Note: the PDK is modified. The flow below ran on ASAP7 with modified .lib files, in which the cells' delays, pin capacitances and power were randomly rescaled. The results are therefore not those of the original ASAP7. The other PDK files (.lef, .gds, wire RC) are unchanged.

### src/rtl/and_arbiter_pkg.sv
// -----------------------------------------------------------------------------
// and_arb_pkg
// Shared types and helpers for the and_arbiter block.
//   arb_state_t : sequencer states (IDLE -> EXEC -> CAPT -> RESP -> IDLE)
//   id_width()  : bits needed to hold a requester index 0..n-1 (minimum 1)
// -----------------------------------------------------------------------------
package and_arb_pkg;

  typedef enum logic [1:0] {
    IDLE = 2'd0,
    EXEC = 2'd1,
    CAPT = 2'd2,
    RESP = 2'd3
  } arb_state_t;

  // Index width for a requester population of n; never narrower than 1 bit.
  function automatic int id_width(input int n);
    int v_w;
    if (n <= 2) begin
      v_w = 1;
    end else begin
      v_w = $clog2(n);
    end
    return v_w;
  endfunction

endpackage

### src/rtl/and_arbiter_rr_pick.sv
// -----------------------------------------------------------------------------
// rr_pick
// Combinational round-robin priority picker. Scans i_req starting at i_ptr,
// wrapping modulo G_N, and returns the first set bit.
//   i_req   in  G_N    request vector
//   i_ptr   in  G_IDW  index where the scan starts
//   o_gnt   out G_N    one-hot grant (all zero when no request)
//   o_idx   out G_IDW  index of the granted requester (0 when none)
//   o_any   out 1      at least one request present
// -----------------------------------------------------------------------------
module rr_pick
  import and_arb_pkg::*;
#(
  parameter int G_N   = 4,
  parameter int G_IDW = 2
) (
  input  logic [G_N-1:0]   i_req,
  input  logic [G_IDW-1:0] i_ptr,
  output logic [G_N-1:0]   o_gnt,
  output logic [G_IDW-1:0] o_idx,
  output logic             o_any
);

  logic [G_N-1:0]   w_gnt;
  logic [G_IDW-1:0] w_idx;
  logic             w_found;

  // Scan offsets 0..G_N-1 from the pointer; the first hit wins.
  always_comb begin
    w_gnt   = '0;
    w_idx   = '0;
    w_found = 1'b0;
    for (int k = 0; k < G_N; k++) begin
      for (int j = 0; j < G_N; j++) begin
        if (((int'(i_ptr) + k) % G_N == j) && i_req[j] && !w_found) begin
          w_found  = 1'b1;
          w_gnt[j] = 1'b1;
          w_idx    = j[G_IDW-1:0];
        end else begin
          w_found = w_found;
        end
      end
    end
  end

  assign o_gnt = w_gnt;
  assign o_idx = w_idx;
  assign o_any = w_found;

endmodule

### src/rtl/and_arbiter.sv
// -----------------------------------------------------------------------------
// and_arbiter
// Round-robin arbiter/sequencer sharing one external combinational AND unit
// (and1) between G_NUM_REQ requesters. One transaction at a time:
// accept (IDLE) -> EXEC (and1 settles) -> CAPT (result registered) ->
// RESP (held until the granted requester accepts it).
//   clk, rst    single clock, synchronous active-high reset
//   req_valid   in  per-requester request valid
//   req_ready   out per-requester accept (combinational, IDLE only, one-hot)
//   req_a/req_b in  packed operands, requester i at [i*G_WIDTH +: G_WIDTH]
//   rsp_valid   out per-requester response valid (one-hot)
//   rsp_ready   in  per-requester response accept
//   rsp_c       out shared result bus
//   op_a/op_b   out registered operands to and1
//   op_c        in  result from and1
//   busy        out high whenever the sequencer is not IDLE
// -----------------------------------------------------------------------------
module and_arbiter
  import and_arb_pkg::*;
#(
  parameter int G_WIDTH   = 8,
  parameter int G_NUM_REQ = 4
) (
  input  logic                           clk,
  input  logic                           rst,
  input  logic [G_NUM_REQ-1:0]           req_valid,
  output logic [G_NUM_REQ-1:0]           req_ready,
  input  logic [G_NUM_REQ*G_WIDTH-1:0]   req_a,
  input  logic [G_NUM_REQ*G_WIDTH-1:0]   req_b,
  output logic [G_NUM_REQ-1:0]           rsp_valid,
  input  logic [G_NUM_REQ-1:0]           rsp_ready,
  output logic [G_WIDTH-1:0]             rsp_c,
  output logic [G_WIDTH-1:0]             op_a,
  output logic [G_WIDTH-1:0]             op_b,
  input  logic [G_WIDTH-1:0]             op_c,
  output logic                           busy
);

  localparam int LP_IDW = id_width(G_NUM_REQ);

  arb_state_t             r_state;
  logic [LP_IDW-1:0]      r_rr_ptr;
  logic [LP_IDW-1:0]      r_gnt_idx;
  logic [G_WIDTH-1:0]     r_op_a;
  logic [G_WIDTH-1:0]     r_op_b;
  logic [G_WIDTH-1:0]     r_rsp_c;
  logic [G_NUM_REQ-1:0]   r_rsp_valid;

  arb_state_t             w_state_nxt;
  logic [G_NUM_REQ-1:0]   w_pick_gnt;
  logic [LP_IDW-1:0]      w_pick_idx;
  logic                   w_pick_any;
  logic                   w_accept;
  logic                   w_rsp_take;
  logic [G_WIDTH-1:0]     w_sel_a;
  logic [G_WIDTH-1:0]     w_sel_b;
  logic [G_NUM_REQ-1:0]   w_gnt_dec;

  rr_pick #(
    .G_N   (G_NUM_REQ),
    .G_IDW (LP_IDW)
  ) u_rr_pick (
    .i_req (req_valid),
    .i_ptr (r_rr_ptr),
    .o_gnt (w_pick_gnt),
    .o_idx (w_pick_idx),
    .o_any (w_pick_any)
  );

  // Accept is only offered in IDLE, and never while reset is being applied.
  assign w_accept  = (r_state == IDLE) && w_pick_any && !rst;
  assign req_ready = w_accept ? w_pick_gnt : '0;

  // Only the granted requester's rsp_ready can complete the response.
  assign w_rsp_take = rsp_ready[r_gnt_idx];

  // AND-OR mux of the winner's operand slices (grant is one-hot).
  always_comb begin
    w_sel_a = '0;
    w_sel_b = '0;
    for (int i = 0; i < G_NUM_REQ; i++) begin
      w_sel_a = w_sel_a | (req_a[i*G_WIDTH +: G_WIDTH] & {G_WIDTH{w_pick_gnt[i]}});
      w_sel_b = w_sel_b | (req_b[i*G_WIDTH +: G_WIDTH] & {G_WIDTH{w_pick_gnt[i]}});
    end
  end

  // Decode the stored grant index into a one-hot response mask.
  always_comb begin
    w_gnt_dec = '0;
    for (int i = 0; i < G_NUM_REQ; i++) begin
      w_gnt_dec[i] = (r_gnt_idx == i[LP_IDW-1:0]);
    end
  end

  // Next-state logic for the accept/execute/capture/respond sequence.
  always_comb begin
    w_state_nxt = r_state;
    case (r_state)
      IDLE: begin
        if (w_pick_any) begin
          w_state_nxt = EXEC;
        end else begin
          w_state_nxt = IDLE;
        end
      end
      EXEC: w_state_nxt = CAPT;
      CAPT: w_state_nxt = RESP;
      RESP: begin
        if (w_rsp_take) begin
          w_state_nxt = IDLE;
        end else begin
          w_state_nxt = RESP;
        end
      end
      default: w_state_nxt = IDLE;
    endcase
  end

  // State, grant, pointer, operand and response registers.
  always_ff @(posedge clk) begin
    if (rst) begin
      r_state     <= IDLE;
      r_rr_ptr    <= '0;
      r_gnt_idx   <= '0;
      r_op_a      <= '0;
      r_op_b      <= '0;
      r_rsp_c     <= '0;
      r_rsp_valid <= '0;
    end else begin
      r_state <= w_state_nxt;
      if (w_accept) begin
        r_op_a    <= w_sel_a;
        r_op_b    <= w_sel_b;
        r_gnt_idx <= w_pick_idx;
        // Pointer moves just past the winner, wrapping to 0.
        if (w_pick_idx == LP_IDW'(G_NUM_REQ - 1)) begin
          r_rr_ptr <= '0;
        end else begin
          r_rr_ptr <= w_pick_idx + LP_IDW'(1);
        end
      end
      if (r_state == CAPT) begin
        r_rsp_c <= op_c;
      end
      r_rsp_valid <= (w_state_nxt == RESP) ? w_gnt_dec : '0;
    end
  end

  assign op_a      = r_op_a;
  assign op_b      = r_op_b;
  assign rsp_c     = r_rsp_c;
  assign rsp_valid = r_rsp_valid;
  assign busy      = (r_state != IDLE);

endmodule

### config.mk
export PLATFORM = asap7
export DESIGN_NAME = and_arbiter
export DESIGN_NICKNAME = d
export VERILOG_FILES = /design/src/rtl/and_arbiter_pkg.sv /design/src/rtl/and_arbiter_rr_pick.sv /design/src/rtl/and_arbiter.sv
export SDC_FILE = /design/constraint.sdc
export NUM_CORES = 1
export LEC_CHECK = 0
export BUFFER_PORTS_ARGS = -buffer_cell BUFx2_ASAP7_75t_R
export CAP_MARGIN = 20
export CORE_UTILIZATION = 45
export CORNER = TC
export CTS_CLUSTER_DIAMETER = 25
export DETAILED_ROUTE_END_ITERATION = 10
export GPL_TIMING_DRIVEN = 0
export PLACE_DENSITY = 0.9
export SLEW_MARGIN = 40
export SYNTH_ARGS = -nofsm -noshare
export SYNTH_HDL_FRONTEND = slang
export SYNTH_SLANG_ARGS = --single-unit
export TC_NLDM_LIB_FILES = /design/modified/asap7sc7p5t_AO_RVT_TT_nldm_211120.lib /design/modified/asap7sc7p5t_INVBUF_RVT_TT_nldm_220122.lib /design/modified/asap7sc7p5t_OA_RVT_TT_nldm_211120.lib /design/modified/asap7sc7p5t_SIMPLE_RVT_TT_nldm_211120.lib /design/modified/asap7sc7p5t_SEQ_RVT_TT_nldm_220123.lib
### constraint.sdc
# times in ps, capacitances in fF
create_clock -name clk -period 320 [get_ports clk]
set_input_delay 16 -clock clk [delete_from_list [all_inputs] [get_ports clk]]
set_output_delay 16 -clock clk [all_outputs]
set_load 3 [all_outputs]
### asap7_excerpts/config.mk
# Excerpt of asap7/config.mk
# A value set with ?= is a default, which the design's own settings replace.
export DONT_USE_CELLS          = *x1p*_ASAP7* *xp*_ASAP7*
export DONT_USE_CELLS          += SDF* ICG*
export IO_PLACER_H             ?= M4
export IO_PLACER_V             ?= M5
export MIN_ROUTING_LAYER       ?= M2
export MIN_CLK_ROUTING_LAYER   ?= M4
export MAX_ROUTING_LAYER       ?= M7
### asap7_excerpts/tech.lef
# Excerpt of asap7/lef/asap7_tech_1x_201209.lef
LAYER M1
  TYPE ROUTING ;
  DIRECTION VERTICAL ;
  PITCH 0.036 ;
  WIDTH 0.018 ;
END M1
LAYER M2
  TYPE ROUTING ;
  DIRECTION HORIZONTAL ;
  WIDTH 0.018 ;
  PITCH 0.045 0.036 ;
END M2
LAYER M3
  TYPE ROUTING ;
  DIRECTION VERTICAL ;
  PITCH 0.036 ;
  WIDTH 0.018 ;
END M3
LAYER M4
  TYPE ROUTING ;
  DIRECTION HORIZONTAL ;
  PITCH 0.048 ;
  WIDTH 0.024 ;
END M4
LAYER M5
  TYPE ROUTING ;
  DIRECTION VERTICAL ;
  PITCH 0.048 ;
  WIDTH 0.024 ;
END M5
LAYER M6
  TYPE ROUTING ;
  DIRECTION HORIZONTAL ;
  PITCH 0.064 ;
  WIDTH 0.032 ;
END M6
LAYER M7
  TYPE ROUTING ;
  DIRECTION VERTICAL ;
  PITCH 0.064 ;
  WIDTH 0.032 ;
  TYPE ROUTING ;
  DIRECTION VERTICAL ;
END M7
# Excerpt of asap7/lef/asap7sc7p5t_28_R_1x_220121a.lef
SITE asap7sc7p5t
  CLASS CORE ;
  SIZE 0.054 BY 0.270 ;
END asap7sc7p5t
### asap7_excerpts/setRC.tcl
# Excerpt of asap7/setRC.tcl
# Resistance in kohm and capacitance in fF, per um of wire. Final timing uses extracted values instead.
set_layer_rc -layer M2 -resistance 4.62311E-02 -capacitance 1.84542E-01
set_layer_rc -layer M3 -resistance 3.63251E-02 -capacitance 1.53955E-01
set_layer_rc -layer M4 -resistance 2.03083E-02 -capacitance 1.89434E-01
set_layer_rc -layer M5 -resistance 1.93005E-02 -capacitance 1.71593E-01
set_layer_rc -layer M6 -resistance 1.18619E-02 -capacitance 1.76146E-01
set_layer_rc -layer M7 -resistance 1.25311E-02 -capacitance 1.47030E-01
set_wire_rc -signal -resistance 3.23151E-02 -capacitance 1.73323E-01
set_wire_rc -clock -resistance 5.13971E-02 -capacitance 1.44549E-01
### asap7_excerpts/modified/cells.lib
/* Modified .lib (not the original ASAP7 values) */
/* Excerpt of the modified library that the flow read. It holds, for a selection of cell families,
   the type with the most instances after synthesis. It also covers part of the worst setup path
   after layout. Some of that path's arcs have their delay table, with only the index points near
   the path's slews and loads. Where several tables fit an arc's edges, the slowest sets its delay;
   tables that set no delay on this path are left out. Further tables are examples, with their first
   few index points only. All files have the units and conditions of the first. Other cells,
   attributes and tables are omitted. */
/* /design/modified/asap7sc7p5t_AO_RVT_TT_nldm_211120.lib (modified) */
library (asap7sc7p5t_AO_RVT_TT_nldm_211120) {
  delay_model : table_lookup;
  capacitive_load_unit (1,ff);
  leakage_power_unit : "1pW";
  time_unit : "1ps";
  voltage_unit : "1V";
  input_threshold_pct_fall : 50;
  input_threshold_pct_rise : 50;
  nom_voltage : 0.7;
  output_threshold_pct_fall : 50;
  output_threshold_pct_rise : 50;
  slew_lower_threshold_pct_fall : 10;
  slew_lower_threshold_pct_rise : 10;
  slew_upper_threshold_pct_fall : 90;
  slew_upper_threshold_pct_rise : 90;
  lu_table_template (delay_template_7x7_x1) {
    variable_1 : input_net_transition;
    variable_2 : total_output_net_capacitance;
  }
  power_lut_template (power_template_7x7_x1) {
    variable_1 : input_transition_time;
    variable_2 : total_output_net_capacitance;
  }
  cell (AO221x1_ASAP7_75t_R) {
    area : 0.1458;
    leakage_power () {
      value : 178.748;
    }
    pin (Y) {
      direction : output;
      function : "(A1 * A2) + (B1 * B2) + (C)";
      max_capacitance : 46.08;
      timing () {
        related_pin : "A1";
        timing_sense : positive_unate;
        timing_type : combinational;
        cell_rise (delay_template_7x7_x1) {
          index_1 ("5, 10, 20");
          index_2 ("0.72, 1.44");
          values ( \
            "25.5533, 29.3509", \
            "26.9912, 30.7854", \
            "30.2475, 34.0506" \
          );
        }
      }
      internal_power () {
        related_pin : "C";
        when : "(!A1 * !A2 * !B1 * !B2)";
        rise_power (power_template_7x7_x1) {
          index_1 ("5, 10, 20");
          index_2 ("0.72, 1.44");
          values ( \
            "0.186166, 0.193651", \
            "0.181693, 0.188857", \
            "0.172993, 0.178079" \
          );
        }
      }
    }
    pin (A1) {
      direction : input;
      capacitance : 0.363371;
    }
    pin (A2) {
      direction : input;
      capacitance : 0.336957;
    }
    pin (B1) {
      direction : input;
      capacitance : 0.398734;
    }
    pin (B2) {
      direction : input;
      capacitance : 0.373415;
    }
    pin (C) {
      direction : input;
      capacitance : 0.370877;
    }
  }
}
/* /design/modified/asap7sc7p5t_INVBUF_RVT_TT_nldm_220122.lib (modified) */
library (asap7sc7p5t_INVBUF_RVT_TT_nldm_211120) {
  lu_table_template (delay_template_7x7_x1) {
    variable_1 : input_net_transition;
    variable_2 : total_output_net_capacitance;
  }
  cell (BUFx2_ASAP7_75t_R) {
    area : 0.0729;
    leakage_power () {
      value : 190.996;
    }
    pin (Y) {
      direction : output;
      function : "A";
      max_capacitance : 92.16;
    }
    pin (A) {
      direction : input;
      capacitance : 0.544965;
    }
  }
  cell (BUFx3_ASAP7_75t_R) {
    area : 0.08748;
    pin (Y) {
      direction : output;
      function : "A";
      max_capacitance : 92.16;
      timing () {
        related_pin : "A";
        timing_sense : positive_unate;
        timing_type : combinational;
        cell_rise (delay_template_7x7_x1) {
          index_1 ("5, 10, 20, 40, 80");
          index_2 ("1.44, 2.88, 5.76, 11.52");
          values ( \
            "16.1027, 18.6302, 23.0625, 31.3322", \
            "17.9634, 20.4783, 24.9079, 33.1869", \
            "21.4193, 23.9091, 28.309, 36.4993", \
            "26.9085, 29.4725, 33.946, 42.2394", \
            "34.3175, 37.021, 41.536, 49.8358" \
          );
        }
      }
    }
    pin (A) {
      direction : input;
      capacitance : 0.642182;
    }
  }
  cell (INVx1_ASAP7_75t_R) {
    area : 0.04374;
    leakage_power () {
      value : 96.6901;
    }
    pin (Y) {
      direction : output;
      function : "!A";
      max_capacitance : 46.08;
    }
    pin (A) {
      direction : input;
      capacitance : 0.626127;
    }
  }
  cell (INVx4_ASAP7_75t_R) {
    area : 0.08748;
    pin (Y) {
      direction : output;
      function : "!A";
      max_capacitance : 184.32;
      timing () {
        related_pin : "A";
        timing_sense : negative_unate;
        timing_type : combinational;
        cell_fall (delay_template_7x7_x1) {
          index_1 ("10, 20, 40, 80");
          index_2 ("2.88, 5.76");
          values ( \
            "7.3937, 9.92727", \
            "9.68742, 13.0611", \
            "12.6876, 17.405", \
            "16.5167, 23.0462" \
          );
        }
      }
    }
    pin (A) {
      direction : input;
      capacitance : 2.35981;
    }
  }
}
/* /design/modified/asap7sc7p5t_OA_RVT_TT_nldm_211120.lib (modified) */
library (asap7sc7p5t_OA_RVT_TT_nldm_211120) {
  lu_table_template (delay_template_7x7_x1) {
    variable_1 : input_net_transition;
    variable_2 : total_output_net_capacitance;
  }
  cell (OA211x2_ASAP7_75t_R) {
    area : 0.11664;
    leakage_power () {
      value : 386.608;
    }
    pin (Y) {
      direction : output;
      function : "(A1 * B * C) + (A2 * B * C)";
      max_capacitance : 92.16;
    }
    pin (A1) {
      direction : input;
      capacitance : 0.488092;
    }
    pin (A2) {
      direction : input;
      capacitance : 0.516908;
    }
    pin (B) {
      direction : input;
      capacitance : 0.393812;
    }
    pin (C) {
      direction : input;
      capacitance : 0.404454;
    }
  }
  cell (OA21x2_ASAP7_75t_R) {
    area : 0.10206;
    pin (Y) {
      direction : output;
      function : "(A1 * B) + (A2 * B)";
      max_capacitance : 92.16;
      timing () {
        related_pin : "A2";
        timing_sense : positive_unate;
        timing_type : combinational;
        cell_fall (delay_template_7x7_x1) {
          index_1 ("5, 10, 20");
          index_2 ("1.44, 2.88");
          values ( \
            "40.1368, 45.9729", \
            "42.4406, 48.2956", \
            "47.7651, 53.618" \
          );
        }
      }
    }
    pin (A1) {
      direction : input;
      capacitance : 0.554684;
    }
    pin (A2) {
      direction : input;
      capacitance : 0.584891;
    }
    pin (B) {
      direction : input;
      capacitance : 0.572654;
    }
  }
  cell (OAI22x1_ASAP7_75t_R) {
    area : 0.1458;
    pin (Y) {
      direction : output;
      function : "(!A1 * !A2) + (!B1 * !B2)";
      max_capacitance : 46.08;
      timing () {
        related_pin : "A2";
        timing_sense : negative_unate;
        timing_type : combinational;
        when : "(!A1 * B1 * !B2)";
        cell_rise (delay_template_7x7_x1) {
          index_1 ("10, 20, 40");
          index_2 ("1.44, 2.88");
          values ( \
            "24.8381, 34.7136", \
            "30.1437, 39.9704", \
            "39.0775, 51.0257" \
          );
        }
      }
    }
    pin (A1) {
      direction : input;
      capacitance : 1.07027;
    }
    pin (A2) {
      direction : input;
      capacitance : 1.2082;
    }
    pin (B1) {
      direction : input;
      capacitance : 0.978748;
    }
    pin (B2) {
      direction : input;
      capacitance : 1.12179;
    }
  }
}
/* /design/modified/asap7sc7p5t_SIMPLE_RVT_TT_nldm_211120.lib (modified) */
library (asap7sc7p5t_SIMPLE_RVT_TT_nldm_211120) {
  lu_table_template (delay_template_7x7_x1) {
    variable_1 : input_net_transition;
    variable_2 : total_output_net_capacitance;
  }
  power_lut_template (power_template_7x7_x1) {
    variable_1 : input_transition_time;
    variable_2 : total_output_net_capacitance;
  }
  cell (AND3x1_ASAP7_75t_R) {
    area : 0.08748;
    leakage_power () {
      value : 207.566;
    }
    pin (Y) {
      direction : output;
      function : "(A * B * C)";
      max_capacitance : 46.08;
      timing () {
        related_pin : "B";
        timing_sense : positive_unate;
        timing_type : combinational;
        cell_rise (delay_template_7x7_x1) {
          index_1 ("5, 10, 20, 40");
          index_2 ("0.72, 1.44");
          values ( \
            "26.1713, 30.445", \
            "27.4741, 31.7367", \
            "30.0526, 34.2907", \
            "34.4916, 38.875" \
          );
        }
      }
    }
    pin (A) {
      direction : input;
      capacitance : 0.483599;
    }
    pin (B) {
      direction : input;
      capacitance : 0.453472;
    }
    pin (C) {
      direction : input;
      capacitance : 0.452878;
    }
  }
  cell (NAND2x1_ASAP7_75t_R) {
    area : 0.08748;
    leakage_power () {
      value : 181.559;
    }
    pin (Y) {
      direction : output;
      function : "(!A) + (!B)";
      max_capacitance : 46.08;
      timing () {
        related_pin : "A";
        timing_sense : negative_unate;
        timing_type : combinational;
        cell_rise (delay_template_7x7_x1) {
          index_1 ("5, 10");
          index_2 ("0.72, 1.44");
          values ( \
            "16.292, 20.9458", \
            "18.9852, 23.7918" \
          );
        }
      }
      internal_power () {
        related_pin : "B";
        rise_power (power_template_7x7_x1) {
          index_1 ("5, 10");
          index_2 ("0.72, 1.44");
          values ( \
            "0.362584, 0.377007", \
            "0.348319, 0.35962" \
          );
        }
      }
    }
    pin (A) {
      direction : input;
      capacitance : 0.910968;
    }
    pin (B) {
      direction : input;
      capacitance : 0.911105;
    }
  }
  cell (NOR2x1_ASAP7_75t_R) {
    area : 0.08748;
    leakage_power () {
      value : 101.758;
    }
    pin (Y) {
      direction : output;
      function : "(!A * !B)";
      max_capacitance : 46.08;
      timing () {
        related_pin : "A";
        timing_sense : negative_unate;
        timing_type : combinational;
        cell_rise (delay_template_7x7_x1) {
          index_1 ("5, 10, 20");
          index_2 ("0.72, 1.44");
          values ( \
            "11.5852, 15.0874", \
            "13.4621, 16.9919", \
            "16.4421, 20.3699" \
          );
        }
      }
    }
    pin (A) {
      direction : input;
      capacitance : 0.931265;
    }
    pin (B) {
      direction : input;
      capacitance : 0.945977;
    }
  }
  cell (OR2x2_ASAP7_75t_R) {
    area : 0.08748;
    leakage_power () {
      value : 261.324;
    }
    pin (Y) {
      direction : output;
      function : "(A) + (B)";
      max_capacitance : 92.16;
      timing () {
        related_pin : "A";
        timing_sense : positive_unate;
        timing_type : combinational;
        cell_rise (delay_template_7x7_x1) {
          index_1 ("5, 10, 20");
          index_2 ("1.44, 2.88");
          values ( \
            "24.2971, 28.7275", \
            "26.6139, 31.0652", \
            "31.0359, 35.4298" \
          );
        }
      }
    }
    pin (A) {
      direction : input;
      capacitance : 0.562456;
    }
    pin (B) {
      direction : input;
      capacitance : 0.578048;
    }
  }
}
/* /design/modified/asap7sc7p5t_SEQ_RVT_TT_nldm_220123.lib (modified) */
library (asap7sc7p5t_SEQ_RVT_TT_nldm_220123) {
  lu_table_template (delay_template_7x7) {
    variable_1 : input_net_transition;
    variable_2 : total_output_net_capacitance;
  }
  power_lut_template (passive_power_template_7x1) {
    variable_1 : input_transition_time;
  }
  cell (DFFHQNx1_ASAP7_75t_R) {
    area : 0.2916;
    leakage_power () {
      value : 284.874;
    }
    pin (QN) {
      direction : output;
      function : "IQN";
      max_capacitance : 46.08;
      timing () {
        related_pin : "CLK";
        timing_sense : non_unate;
        timing_type : rising_edge;
        cell_rise (delay_template_7x7) {
          index_1 ("40, 80");
          index_2 ("1.44, 2.88");
          values ( \
            "70.8537, 79.9086", \
            "79.3217, 88.3821" \
          );
        }
      }
    }
    pin (CLK) {
      direction : input;
      capacitance : 0.545946;
      internal_power () {
        when : "(!D * !QN)";
        fall_power (passive_power_template_7x1) {
          index_1 ("5, 10, 20");
          values ( \
            "0.659913, 0.655966, 0.649182" \
          );
        }
      }
    }
    pin (D) {
      direction : input;
      capacitance : 0.642645;
    }
    ff (IQN,IQNN) {
      clocked_on : "CLK";
      next_state : "!D";
    }
  }
}
Results with the modified .lib:
Cells and area after synthesis, for the excerpt's cell types:

Instances and area
* NAND2x1: number 39, area 3.412 um2
* INVx1: number 37, area 1.618 um2
* DFFHQNx1: number 34, area 9.914 um2
* AO221x1: number 33, area 4.811 um2
* BUFx2: number 27, area 1.968 um2
* AND3x1: number 23, area 2.012 um2
* OA211x2: number 14, area 1.633 um2
* BUFx3: number 11, area 0.962 um2
* OA21x2: number 5, area 0.510 um2
* NOR2x1: number 5, area 0.437 um2
* OR2x2: number 2, area 0.175 um2
* OAI22x1: number 1, area 0.146 um2
* other types (14): number 56, area 6.663 um2
* total: number 287, area 34.263 um2

Worst setup path after layout, arc by arc:

Extracted parasitics: loads include the wires, and delays are computed at the effective capacitance, not at the whole load.

* kind: register -> output
* launch clock arrival: 59.4 ps

Arc by arc
* DFFHQNx1: arc CLK to QN, edge in and out rise to rise, input wire delay 0.0 ps, input transition 44.3 ps, fanout 1, output load 1.52 fF, cell delay 72.2 ps
* BUFx3: arc A to Y, edge in and out rise to rise, input wire delay 0.3 ps, input transition 29.0 ps, fanout 6, output load 7.41 fF, cell delay 32.4 ps
* INVx4: arc A to Y, edge in and out rise to fall, input wire delay 1.9 ps, input transition 29.4 ps, fanout 10, output load 5.71 fF, cell delay 14.6 ps
* OA21x2: arc A2 to Y, edge in and out fall to fall, input wire delay 0.6 ps, input transition 17.3 ps, fanout 1, output load 1.29 fF, cell delay 45.7 ps
* OAI22x1: arc A2 to Y, edge in and out fall to rise, input wire delay 0.1 ps, input transition 18.0 ps, fanout 2, output load 1.47 fF, cell delay 29.3 ps
* BUFx3: arc A to Y, edge in and out rise to rise, input wire delay 0.1 ps, input transition 46.6 ps, fanout 2, output load 1.89 fF, cell delay 28.9 ps
* AND3x1: arc B to Y, edge in and out rise to rise, input wire delay 0.2 ps, input transition 11.8 ps, fanout 1, output load 0.99 fF, cell delay 29.5 ps
* BUFx3: arc A to Y, edge in and out rise to rise, input wire delay 0.2 ps, input transition 17.9 ps, fanout 1, output load 3.62 fF, cell delay 24.1 ps

* arrival time: 339.8 ps
* data required time: 304.0 ps
* setup slack: -35.8 ps

Results with the modified .lib:
==> run summary <==
Sorting the synthesized cells by how often they occur yields NAND2x1, INVx1, DFFHQNx1. The length of the first detailed-routing pass in iterations is 4. The internal cell power is 490 uW. The post-synthesis average cell area came out at 0.119 um2. The sequential-to-total area share from yosys stat came out at 28.9%. The count of cells in the finished layout, fillers not included, comes to 534. The fraction of M4 tracks used by global routing is 3.46%.

In the final design database the tool counted 551 nets. In the final layout, the share of cells above drive strength 1 is 56.8%. The switching power came out at 211 uW. The TritonCTS clock tree is built. The fraction of synthesis flops using an asynchronous set or reset pin came out at 0%. The type of element capturing the critical path is a primary output. The unique cell type count in the Yosys netlist is 26.

The static leakage is 0.0722 uW. The global placement routability congestion came out at 0.549. The post-route antenna net violation count is 0. Counting flops and latches in the post-synthesis netlist gives 34. Counting tap cells, the placed design contains a total of 464 instances. The maximum resistive drop on vdd came out at 0.00362 V. In this run, the number of DRC markers left after iteration 0 of detailed routing was 96.

The root buffer cell chosen for the clock tree is BUFx2. The M2 routing resource usage after global routing is 19.6%. For this run, global-route usage on M3 was measured as 21.3%. The min-delay analysis places its worst path in the category primary input to flop. The post-detailed-placement half-perimeter wirelength came out at 702 um. The total nets after synthesis is 369. The die height came out at 10.7 um.

The number of buffers on the longest clock path came out at 2. The post-synthesis cell area came out at 34.3 um2. The most instantiated library cell after synthesis is NAND2x1. In the post-synthesis netlist, the biggest area contributors are DFFHQNx1, AO221x1, NAND2x1.

After layout, the worst path uses 111% of the clock period. In this run the tool buffered the top-level ports with 113 buffer cells. The top achievable clock speed came out at 2810 MHz. After global routing, the most crowded layer is M3. The critical-path maximum fanout came out at 10. After clock tree synthesis, the clock-pin slew on the worst setup and hold paths is 44 ps. The number of clock sinks seen by CTS is 34. The max-slew violation count is 0. In the synthesized netlist the dominant register cell turns out to be DFFHQNx1. The overall routing resource usage came out at 10.3%. At the worst endpoint, the arrival time is 340 ps.

The share of total power in combinational logic is 57.0%. The total congestion overflow after global routing is 0. The TritonCTS buffer count came out at 5. The core area is 75.1 um2. The flow ran to the end, but the final reports show violations. The clock power share came out at 13.6%.

The actual transition at the worst max-transition pin is 89.1 ps. The setup clock skew after layout is 5.27 ps. The wire length of the first global-routing pass is 1490 um.

The average wire per cell in the routed design came out at 2.05 um. The final design utilization is 69.0%. The final route contains 3655 vias.

Net switching is 30.1% of the power. The detailed-route vias per instance came out at 6.84. The overall die area came out at 115 um2.

From synthesis to final layout, the design area changed by 51.2%. Sequential cells burn 29.4% of the power. Power spread over the standard cell area amounts to 13500 nW/um2. The data required time of the worst path came out at 304 ps. The count of final setup violators is 20. The final critical-path required period came out at 356 ps. The number of warnings reported in the yosys synthesis log came out at 1. The maximum number of pins on one net before global-route repair is 13.

The die width is 10.7 um. 115 I/O pins were placed. The max-cap violation count came out at 0. The launching element type of the critical path is a flop. The repair_antennas step left the layout with diodes totalling 0. The clock reaches the later pin of the worst-skew pair after 60 ps. The worst-case setup margin in the final layout came out at -35.8 ps.

The worst setup path is of the flop to primary output kind. Setup repair after global routing could not meet its margin everywhere. The top cell type's share of synthesized area is 28.9%. The post-detailed-route DRC marker count is 0. The row count came out at 32. The cell taking the most area after synthesis is DFFHQNx1. The total routed wirelength came out at 1100 um. Counting every instance in the synthesized netlist gives 287. The number of global-route vias before repair came to 3345. The number of hold violations in the final report is 0.

The H-tree depth is 2. The effective utilization at floorplan came out at 45.6%. The checks that failed: setup timing. The relative slew slack is 72.1%.
area by class of cell:
class	instances	area, um2
fill	334	23.3
sequential	34	9.91
timing repair buffer	191	15.1
clock buffer	5	0.365
clock inverter	3	0.292
tap	64	1.87
inverter	37	1.66
buffer	24	2.13
multi-input combinational	176	20.5
logic make-up after synthesis:
family          after synthesis  share of synthesized area, %
compound gates              101                          37.3
flops                        34                          28.9
buf+inv                      77                          14.1
simple gates                 75                          19.6
repair_timing:
item                       4_1_cts  5_1_grt
hold buffers                    23       35
hold endpoints to repair        22       20
gates cloned                     1        1
pin swaps                        6       24
setup buffers                   12        7
resized for setup               18       24
setup endpoints to repair       22       21
power by group through the flow:
| stage | registers (uW) | logic (uW) | clock network [uW] |
|---|---|---|---|
| floorplan | 213 | 252 | 0 |
| global placement | 215 | 338 | 0 |
| detailed placement | 215 | 341 | 0 |
| CTS | 206 | 384 | 96.0 |
| global route | 207 | 410 | 99.9 |
| finish | 206 | 400 | 95.3 |
flip-flops by register name, summed over array words and instances, names as in the netlist:
| name | flops |
|---|---|
| rsp_valid | 4 |
| r_gnt_idx | 2 |
| r_rr_ptr | 2 |
| op_b | 8 |
| op_a | 8 |
| rsp_c | 8 |
| r_state | 2 |
layer usage:
metal	vias to the layer above	wire, um
M1	1377	-
M4	89	138
M2	1851	322
M3	338	537
M6	0	0
M5	0	99
M7	-	0
critical path: stages, from the launching register on:
cell,delay [ps]
DFFHQNx1,72
BUFx3,32
INVx4,15
OA21x2,46
OAI22x1,29
BUFx3,29
AND3x1,29
BUFx3,24
path summary, 6_finish.rpt:
path                              startpoint            to  slack (ps)  cells after the start
worst min register to register  r_gnt_idx[0]  rsp_valid[0]          77                      1
worst max-delay path             r_rr_ptr[1]  req_ready[2]         -36                      7
worst min-delay path               req_b[16]       op_b[0]           5                      4
worst max register to register   r_rr_ptr[1]       op_b[1]         -29                     10
layout by cell type (no fill, tap or decap), types with 16 or more instances in the layout:
cell type | Yosys | final
BUFx2 | 27 | 189
AO221x1 | 33 | 33
AOI21x1 | 17 | 17
BUFx3 | 11 | 18
NAND2x1 | 39 | 22
INVx1 | 37 | 36
AO22x1 | 16 | 16
DFFHQNx1 | 34 | 34
NAND2x2 | 0 | 17
AND3x1 | 23 | 23
through the flow:
| stage | setup TNS, ps | hold WS, ps | instance area, um2 | setup WS, ps | power [uW] |
|---|---|---|---|---|---|
| 6_report | -356 | 5.44 | 51.8 | -35.8 | 701 |
| 5_1_grt | -522 | 1.78 | 51.8 | -42.8 | 717 |
| 4_1_cts | -83.3 | 0.0754 | 48.6 | -22.6 | 686 |
| 3_5_place_dp | -376 | 34.9 | 44.5 | -39.1 | 556 |
| 3_3_place_gp | -312 | 34.3 | 44.5 | -35.8 | 552 |
| 2_1_floorplan | 0 | 10.7 | 34.4 | 0.679 | 466 |
Power figures use the tool's default switching activity.
